`src/rtl/sdram_rr_scheduler.sv`:
```
// sdram_rr_scheduler: four-port round-robin arbiter for the 4-word-burst SDRAM controller,
// with an urgent override for the display read port and a hung-transaction watchdog.
module sdram_rr_scheduler #(
    parameter int URGENT_CYC  = 64,
    parameter int TIMEOUT_CYC = 1023
) (
    input  logic         clk,
    input  logic         rst,
    input  logic         en,
    input  logic [3:0]   i_req,
    input  logic [3:0]   i_we,
    input  logic [95:0]  i_addr,
    input  logic [255:0] i_wdata,
    output logic [3:0]   o_done,
    output logic [63:0]  o_rdata,
    output logic [3:0]   o_grant,
    output logic         o_err,
    input  logic         i_err_clr,
    output logic [1:0]   sdram_req,
    output logic [23:0]  sdram_addr,
    output logic [63:0]  sdram_wdata,
    input  logic [63:0]  sdram_rdata,
    input  logic [1:0]   sdram_done
);
    localparam logic [1:0] IDLE  = 2'd0;
    localparam logic [1:0] ISSUE = 2'd1;
    localparam logic [1:0] DONE  = 2'd2;
    localparam int TW = $clog2(TIMEOUT_CYC + 1);

    logic [1:0]    state, ptr, own, win, idx;
    logic [3:0]    mask, cand;
    logic [6:0]    wait_cnt;
    logic [TW-1:0] tmo;
    logic          found, urgent, go, hit;

    always_comb begin
        cand   = i_req & ~mask;
        urgent = int'(wait_cnt) >= URGENT_CYC;
        win    = ptr;
        found  = 1'b0;
        idx    = ptr;
        for (int i = 1; i <= 4; i++) begin
            idx = ptr + 2'(i);
            if (!found && cand[idx]) begin
                win   = idx;
                found = 1'b1;
            end
        end
        if (urgent && cand[0]) win = 2'd0;
        go  = (state == IDLE) && en && found;
        hit = |(sdram_req & sdram_done);
    end

    always_ff @(posedge clk or posedge rst) begin
        if (rst) begin
            state       <= IDLE;
            ptr         <= 2'd3;
            own         <= 2'd0;
            mask        <= 4'd0;
            wait_cnt    <= 7'd0;
            tmo         <= '0;
            o_done      <= 4'd0;
            o_rdata     <= 64'd0;
            o_grant     <= 4'd0;
            o_err       <= 1'b0;
            sdram_req   <= 2'd0;
            sdram_addr  <= 24'd0;
            sdram_wdata <= 64'd0;
        end else begin
            if (i_err_clr) o_err <= 1'b0;
            if (!i_req[0] || (go && win == 2'd0)) wait_cnt <= 7'd0;
            else if (!o_grant[0] && !(&wait_cnt)) wait_cnt <= wait_cnt + 7'd1;
            if (state == IDLE) begin
                mask <= 4'd0;
                if (go) begin
                    state       <= ISSUE;
                    own         <= win;
                    o_grant     <= 4'b0001 << win;
                    sdram_addr  <= i_addr[24*win +: 24];
                    sdram_wdata <= i_wdata[64*win +: 64];
                    sdram_req   <= i_we[win] ? 2'b10 : 2'b01;
                    tmo         <= '0;
                end
            end else if (state == ISSUE) begin
                if (hit || tmo == TW'(TIMEOUT_CYC)) begin
                    state     <= DONE;
                    sdram_req <= 2'd0;
                    o_done    <= o_grant;
                    ptr       <= own;
                    if (hit && sdram_req[0]) o_rdata <= sdram_rdata;
                    if (!hit) o_err <= 1'b1;
                end else begin
                    tmo <= tmo + 1'b1;
                end
            end else begin
                // one-cycle mask lets the finished requester drop req a cycle late
                state   <= IDLE;
                mask    <= o_grant;
                o_done  <= 4'd0;
                o_grant <= 4'd0;
            end
        end
    end
endmodule

```
`config.mk`:
```
export PLATFORM = asap7
export DESIGN_NAME = sdram_rr_scheduler
export DESIGN_NICKNAME = d
export VERILOG_FILES = /design/src/rtl/sdram_rr_scheduler.sv
export SDC_FILE = /design/constraint.sdc
export NUM_CORES = 1
export LEC_CHECK = 0
export ABC_CLOCK_PERIOD_IN_PS = 815
export BUFFER_PORTS_ARGS = -buffer_cell BUFx4_ASAP7_75t_R
export CAP_MARGIN = 20
export CORE_ASPECT_RATIO = 1.5
export CORE_MARGIN = 3
export CORE_UTILIZATION = 44
export CORNER = TC
export CTS_CLUSTER_DIAMETER = 40
export DETAILED_ROUTE_END_ITERATION = 16
export GPL_ROUTABILITY_DRIVEN = 0
export PLACE_DENSITY_LB_ADDON = 0.05
export SYNTH_ARGS = -nofsm -noshare
export SYNTH_HDL_FRONTEND = slang
export SYNTH_SLANG_ARGS = --single-unit
```
`constraint.sdc`:
```
# times in ps, capacitances in fF
create_clock -name clk -period 815 [get_ports clk]
set_input_delay 122.25 -clock clk [delete_from_list [all_inputs] [get_ports clk]]
set_output_delay 122.25 -clock clk [all_outputs]
set_load 0.5 [all_outputs]
```
## After elaboration in Yosys (flattened, before gate mapping)

Cells that the tools add are included.

- Bits in registers: 190
- Output and inout bits: 163

- Shifts and indexed selects: 3
- $add $sub $neg: 5
- Eq/ne operators: 7
- Bitwise logic cells: 4
- Multiplexer cells: 46
- Multiply operators: 1
- Order comparisons: 6
- Reduce and logical (&&, ||, !) cells: 32

Operators by type and width:

| kind | number |
|---|---|
| indexed part select 256 x 9 -> 64 bit | 1 |
| indexed part select 96 x 8 -> 24 bit | 1 |
| 2-to-1 mux 10 bit | 4 |
| 2-to-1 mux 2 bit | 14 |
| 2-to-1 mux 4 bit | 7 |
| < comparator 2 x 3 -> 1 bit, second input constant | 5 |
| 2-to-1 mux 1 bit | 14 |
| 2-to-1 mux 7 bit | 2 |
| adder 10 x 1 -> 10 bit, second input constant | 1 |
| binary-select mux 1 bit (select 2 bit) | 5 |
| equality test 10 bit, second input constant | 1 |
| logical AND 1 bit | 9 |
| AND reduction 3 bit | 3 |
| AND reduction 2 bit | 4 |
| adder 7 x 1 -> 7 bit, second input constant | 1 |
| greater-or-equal comparator 7 bit, second input constant | 1 |
| AND reduction 7 bit | 1 |
| zero test 1 bit | 6 |
| != test 2 bit, second input constant | 3 |
| nonzero test 2 bit | 3 |
| adder 2 bit, second input constant | 2 |
| bitwise AND 4 bit | 1 |
| zero test 2 bit | 2 |
| multiplier 2 x 2 -> 4 bit, first input constant | 1 |
| 11 further kinds | 12 |

## Logic depth before layout (Yosys ltp)

Gate-level depths: netlist of run 1.

- Depth in word-level cells: 20
- Mapped depth: 10
- Depth with buffers taken out: 7

## Worst setup path after synthesis of run 1

Ideal clock, no wire load.

- Path kind: input port to flip-flop
- From: input port i_req[0]
- To: register sdram_wdata[3]
- Required time: 806.5 ps
- Buffers on the path: 3
- Cell stages on the path: 9
- Arrival: 346.6 ps
- Setup slack: 459.9 ps
- Cells stage by stage: NAND2x2 > AO33x2 > AO221x1 > BUFx6f > BUFx12f > BUFx6f > AO21x1 > AO21x1 > OA211x2

- Longest elaborated chain between the ends: 15
- Elaborated cells on any way between the ends: 28
- Classes of those cells: shift: 1; mux: 17; bitwise: 1; reduce/logical: 9

Ends and longest elaborated chain:

| item | line | RTL |
|---|---|---|
| start, declared | 10 | `input logic [3:0] i_req,` |
| bitwise AND 4 bit * | 37 | `cand = i_req & ~mask;` |
| binary-select mux 1 bit (select 2 bit) | 44 | `if (!found && cand[idx]) begin` |
| 2-to-1 mux 1 bit (not written as such) | 44 |  |
| 2-to-1 mux 1 bit | 44 |  |
| zero test 1 bit | 44 |  |
| logical AND 1 bit | 44 |  |
| 2-to-1 mux 1 bit | 44 |  |
| zero test 1 bit | 44 |  |
| logical AND 1 bit | 44 |  |
| 2-to-1 mux 1 bit | 44 |  |
| zero test 1 bit | 44 |  |
| logical AND 1 bit | 44 |  |
| 2-to-1 mux 2 bit / 2-to-1 mux 1 bit (equally long branches) | 44 |  |
| 2-to-1 mux 2 bit / logical AND 1 bit (equally long branches) | 49, 50 |  |
| indexed part select 256 x 9 -> 64 bit / AND reduction 2 bit (equally long branches) | - |  |
| end signal, assigned | 80 | `sdram_wdata <= i_wdata[64*win +: 64];` |
| end, declared | 21 | `output logic [63:0] sdram_wdata,` |

Every way passes the cells marked *; elsewhere a longest branch is shown, timed or not. The select of a mux whose other input is x is not followed.
A chain may end at the register's enable or synchronous reset.

## Worst setup path in the final report of run 1

- From: register state[1]
- To: register sdram_wdata[18]

- Longest elaborated chain between the ends: 4

Ends and longest elaborated chain:

| item | line | RTL |
|---|---|---|
| start, declared | 30 | `logic [1:0] state, ptr, own, win, idx;` |
| start signal, assigned | 56 | `state <= IDLE;` |
| start signal, assigned | 76 | `state <= ISSUE;` |
| start signal, assigned | 86 | `state <= DONE;` |
| zero test 2 bit * | 50, 73 |  |
| logical AND 1 bit (2 in a row) | 50 | `go = (state == IDLE) && en && found;` |
| AND reduction 2 bit (no source line) * | - |  |

Every way passes the cells marked *; elsewhere a longest branch is shown, timed or not.

==> results of run 1 <==
metrics by stage:
stage	cells	setup WS, ps
after global routing	2057	281.4
after floorplan	1344	329.7
after global placement	2026	283.6
after detailed placement	2026	279.6
after CTS	2057	340.0
final	2057	283.3
metal layers:
layer / vias to the layer above / wire length [µm] / track usage [%]
M3: 1214 / 2336 / 18.78
M5: 6 / 835 / 8.987
M1: 5190 / - / -
M2: 7388 / 1841 / 20.93
M4: 358 / 1336 / 11.62
M7: - / 0 / 0
M6: 0 / 0 / 0
kinds of logic (layout without fill, tap and decap cells):
kind of cell | after synthesis | count (layout) | synth area share, %
flip-flops | 190 | 190 | 46.42
buffers and inverters | 266 | 811 | 10.06
XOR/XNOR | 5 | 5 | 0.5169
AO/OA/AOI/OAI | 568 | 568 | 35.64
AND/OR/NAND/NOR | 125 | 125 | 7.330
other | 1 | 190 | 0.02819
critical path, delay by kind of cell (launching register included):
family | cells | cell delay (ps)
buffers and inverters | 1 | 54
DFF | 1 | 93
AOI/OAI and AO/OA | 4 | 149
and+or+nand+nor | 2 | 146
layout by cell type, fill, tap and decap left out, types with 7 or more instances in the layout:
master and instances:
BUFx4 592, AND2x2 13, OA211x2 89, OAI21x1 14, BUFx16f 16, INVx1 174
TIEHIx1 190, OA21x2 77, BUFx6f 7, NOR2x1 9, OAI22x1 9, AO21x1 363
AND3x1 8, NAND2x1 68, OR3x1 10, DFFASRHQNx1 190
state kept, by name, summed over array words and instances (netlist names):
| register | cells |
|---|---|
| sdram_wdata | 64 |
| o_done | 4 |
| sdram_req | 2 |
| mask | 4 |
| o_rdata | 64 |
| o_grant | 4 |
| sdram_addr | 24 |
| own | 2 |
| tmo | 10 |
| ptr | 2 |
| wait_cnt | 7 |
| o_err | 1 |
| state | 2 |
final cells by class:
| type | instances | share of cell area, % |
|---|---|---|
| repair buffers | 603 | 26.96 |
| well taps | 168 | 2.138 |
| tie cells | 190 | 3.626 |
| inverters | 177 | 3.416 |
| clock buffers | 19 | 2.424 |
| multi-input cells | 698 | 29.44 |
| flip-flops and latches | 190 | 31.43 |
| clock inverters | 12 | 0.5599 |
power by group through the flow:
stage                     combinational (mW)  sequential (mW)  clock, mW
after global routing                   0.958            0.534      0.280
after global placement                 0.906            0.532          0
final                                  0.911            0.528      0.269
after detailed placement               0.913            0.533          0
after floorplan                        0.623            0.521          0
after CTS                              0.916            0.528      0.271
synthesized netlist by cell type, types with 5 or more instances:
master       instances
AND2x2              13
AND3x1               8
AO21x1             363
BUFx2               63
BUFx3               13
BUFx6f              11
DFFASRHQNx1        190
INVx1              176
NAND2x1             68
NOR2x1               9
OA211x2             89
OA21x2              77
OAI21x1             14
OAI22x1              9
OR2x2                5
OR3x1               10
OR4x1                5
worst max path at each step:
stage | from | to | slack (ps) | depth (start not counted)
after global routing | state[1] | sdram_wdata[16] | 281 | 7
after detailed placement | i_req[0] | sdram_addr[11] | 280 | 8
after global placement | i_req[3] | sdram_addr[11] | 284 | 8
after floorplan | rst | ptr[0] | 330 | 1
after CTS | state[1] | sdram_addr[5] | 340 | 7
final | state[1] | sdram_wdata[18] | 283 | 7
==> run metrics, run 1 <==
Worst path max stage delay=104 ps; GRT Overall Usage=11.93%; Clock Latency Late Sink=82 ps; Crit path required time=886 ps; first-pass GRT wire length=8.833 mm; Final Slew Violations=52; Static Leakage=186.5 nW; number of global-route vias before repair=13,094; Setup crit end kind=flop; Reg area=72.03 µm²; WHS=56.87 ps; Final setup viols=0; Design Area, Final=229.2 µm²; dpl cell area=222.3 µm²; post-synth top area share=46.42%; share of layout cells above drive strength 1=44.04%; flop2flop setup slack=283 ps; CP Max Fanout=74; IO Port Bufs=592; CTS tree=built; final antenna-violating net count=0; reg2reg path depth=7; Yosys top cell by area=DFFASRHQNx1; PostCTS Resize Cnt=0; via count=14,156; post-route clock period utilization=65.24%; Int Pwr=1.121 mW; sequential share of the synthesized area=46.42%; Worst Max-Slew Pin Slew=383.2 ps; combinational fraction of design power=53.4%; CTS Hold Bufs=0; worst endpoint data arrival time=603 ps; top_reg_cell synth=DFFASRHQNx1; critical path, cell by cell=AND3x4 > OAI21x1 > OR4x1 > BUFx6f > AO21x1 > AO21x1 > OA211x2; Vias/cell=6.882; Reg2Reg Launch Point=state[1]; post-layout util=66.12%; synth top area cells=DFFASRHQNx1 46%, AO21x1 20%, OA211x2 6.7%; VDD IR-drop max=2735 µV; Area Overhead vs Synth=47.71%; drt first pass iters=4; WL/cell=3.087 µm; HPWL after DPL=5.218 mm; fraction of registers with async set/reset=100.0%; Final Skew=7.248 ps; Initial Util=44.76%; area of the die=618.5 µm²; Hold Vio Cnt, Final=0; largest net degree at the start of global routing=127; slew margin rel.=-19.74%; post-CTS setup buffer count=0; sequential power share=30.9%; multi-input logic area=67.48 µm²; Top cell by count, worst path=AO21x1; worst reg2reg path endpoint=sdram_wdata[18]; Synth Register Bits=190; Cell Rows=84; crit path kind=flop to flop; drt initial violations=398; grt ovf=0; total negative slack=0 ps; Total Power=1.708 mW; Top Ports=593; slowest CP cell=OR4x1; H-Tree Depth=4; total clock sinks=190; Syn Area/Cell=0.1343 µm²; Synth cell types=35; Nets=2,307; clock share of power=15.7%; Die Y=29.00 µm; status=finished, violations left; CTS buffer count=17; unrepaired setup endpoints after global routing=no; failing checks=max-slew violations; CTS Root Cell=BUFx8; core area=346.6 µm²; Sw Ratio=34.33%; max cap viols=0; Gate Count Post-Synth=1,155; Die Wd=21.33 µm; clock buffer depth=2; FILL cells=1,884; Psw=586.4 µW; Max Fclk=1881 MHz; ANT cells=0; CP Launch Type=flop; Netlist Area Pre-Place=155.1 µm²; PwrDens=7453 nW/µm²; min Tclk post-route=531.7 ps; Synth Warn #=1; final WL=6.350 mm; HP Class=input pin to asynchronous set/reset pin; drt drc=0; Clock transition at path regs=14 ps
Power figures use the tool's default switching activity.
==> run 2: changes to the inputs <==
- ABC_CLOCK_PERIOD_IN_PS: 815 -> 560
- CORE_UTILIZATION: 44 -> 49
- clock period: 815 -> 560 ps (I/O delays scaled with it)
==> run metrics, run 2 (synthesis gave the netlist of run 1 again) <==
HP Class=input pin to asynchronous set/reset pin; failing checks=max-slew violations; CTS buffer count=17 (unchanged); combinational fraction of design power=53.0% (-0.4 points); Sw Ratio=34.86% (+0.53 points); flop2flop setup slack=122 ps (-161 ps); Cell Rows=79 (-6.0%); CP Launch Type=flop; clock share of power=16.4% (+0.7 points); WL/cell=3.152 µm (+2.1%); worst endpoint data arrival time=497 ps (-106 ps); Int Pwr=1.636 mW (+46%); Die Y=27.79 µm (-4.2%); clock buffer depth=2 (unchanged); HPWL after DPL=5.335 mm (+2.2%); GRT Overall Usage=13.20% (+1.3 points); total negative slack=0 ps (unchanged); sequential power share=30.6% (-0.3 points); Top Ports=593 (unchanged); IO Port Bufs=592 (unchanged); PostCTS Resize Cnt=0 (unchanged); PwrDens=10,900 nW/µm² (+46%); CTS Hold Bufs=0 (unchanged); final WL=6.478 mm (+2.0%); Psw=875.9 µW (+49%); Final setup viols=0 (unchanged); number of global-route vias before repair=13,155 (+0.47%); Area Overhead vs Synth=48.59%; Vias/cell=7.063 (+2.6%); CTS tree=built; final antenna-violating net count=0 (unchanged); status=finished, violations left; drt initial violations=580 (+46%); post-route clock period utilization=78.18% (+13 points); crit path kind=flop to flop; total clock sinks=190 (unchanged); post-CTS setup buffer count=0 (unchanged); worst reg2reg path endpoint=sdram_wdata[54]; drt first pass iters=4 (unchanged); ANT cells=0 (unchanged); drt drc=0 (unchanged); slew margin rel.=-5.535% (+14 points); unrepaired setup endpoints after global routing=no; most common cell after layout, fill and taps aside=BUFx4; via count=14,515 (+2.5%); Initial Util=50.26% (+5.5 points); VDD IR-drop max=4510 µV (+65%); H-Tree Depth=4 (unchanged); Static Leakage=188.9 nW (+1.3%); Nets=2,314 (+0.30%); Max Fclk=2284 MHz (+21%); min Tclk post-route=437.8 ps (-93.91 ps); Die Wd=20.53 µm (-3.8%); Clock Latency Late Sink=81 ps (about the same); Clock transition at path regs=15 ps (about the same); core area=308.7 µm² (-11%); share of layout cells above drive strength 1=44.28% (+0.24 points); CTS Root Cell=BUFx8; CP Max Fanout=47 (-36%); Largest regs=o_rdata: 64 flops, sdram_wdata: 64 flops, sdram_addr: 24 flops; reg2reg path depth=7 (unchanged); Total Power=2.513 mW (+47%); Crit path required time=619 ps (-267 ps); max cap viols=0 (unchanged); commonest non-fill, non-tap cells in the layout=592 x BUFx4, 363 x AO21x1, 190 x DFFASRHQNx1, 190 x TIEHIx1, 174 x INVx1; Final Skew=7.288 ps (+0.03999 ps); Reg2Reg Launch Point=mask[0]; Worst Max-Slew Pin Slew=337.7 ps (-45.45 ps); grt ovf=0 (unchanged); area of the die=570.5 µm² (-7.8%); Final Slew Violations=29 (-44%); Hold Vio Cnt, Final=0 (unchanged); largest net degree at the start of global routing=141 (+11%); Setup crit end kind=flop; first-pass GRT wire length=9.007 mm (+2.0%)
run 2: cell count changes in the layout (fill, tap and decap cells not counted), moves of 2 or more:
| cell | previous run | this run |
|---|---|---|
| BUFx10 | 0 | 2 |
| INVx3 | 5 | 2 |
| BUFx6f | 7 | 9 |
| CKINVDCx5p33 | 1 | 3 |
| BUFx3 | 4 | 8 |
| INVx8 | 0 | 2 |
run 2: cell type report:
| cell class | instances | area, µm² |
|---|---|---|
| Fill cell | 1693 | 78.16 |
| Tie cell | 190 | 8.311 |
| Inverter | 177 | 7.829 |
| Timing Repair Buffer | 610 | 62.64 |
| Clock buffer | 18 | 5.511 |
| Sequential cell | 190 | 72.03 |
| Tap cell | 158 | 4.607 |
| Multi-Input combinational cell | 698 | 67.48 |
| Clock inverter | 14 | 2.129 |
run 2: power by group through the flow:
stage,combinational [mW],sequential [mW],clock [mW]
detailed placement,1.33,0.777,0
global placement,1.32,0.774,0
finish,1.33,0.769,0.411
floorplan,0.907,0.759,0
global route,1.40,0.778,0.426
CTS,1.34,0.769,0.414
run 2: critical path, stage by stage (launching register included):
cell and delay [ps]:
DFFASRHQNx1 80, AO22x1 43, OAI21x1 45, AO31x2 92
BUFx10 54, AO21x1 29, AO21x1 16, OA211x2 27
run 2: how the worst max path moves through the flow:
stage                     startpoint               to  slack, ps
final                        mask[0]  sdram_wdata[54]        122
after detailed placement    i_req[0]    sdram_addr[5]        116
after global placement      i_req[0]    sdram_addr[3]        116
after floorplan                  rst           ptr[0]        113
after CTS                    mask[3]      wait_cnt[0]        137
after global routing         mask[3]  sdram_wdata[56]        113
run 2: layer usage:
metal	global-route usage, %	wire length [µm]
M7	0	0
M3	20.50	2385
M6	0	0
M2	22.44	1719
M5	9.974	822
M4	14.12	1551
run 2: metrics by stage:
step	hold slack (ps)	utilization (%)	std cells	cell area [µm²]	setup slack, ps
floorplan	54.55	-	1344	163.4	112.9
global placement	57.65	72.20	2023	222.9	116.0
detailed placement	57.44	72.20	2023	222.9	115.6
CTS	29.73	74.68	2055	230.5	137.4
global route	20.97	74.68	2055	230.5	113.1
finish	18.43	74.68	2055	230.5	122.2
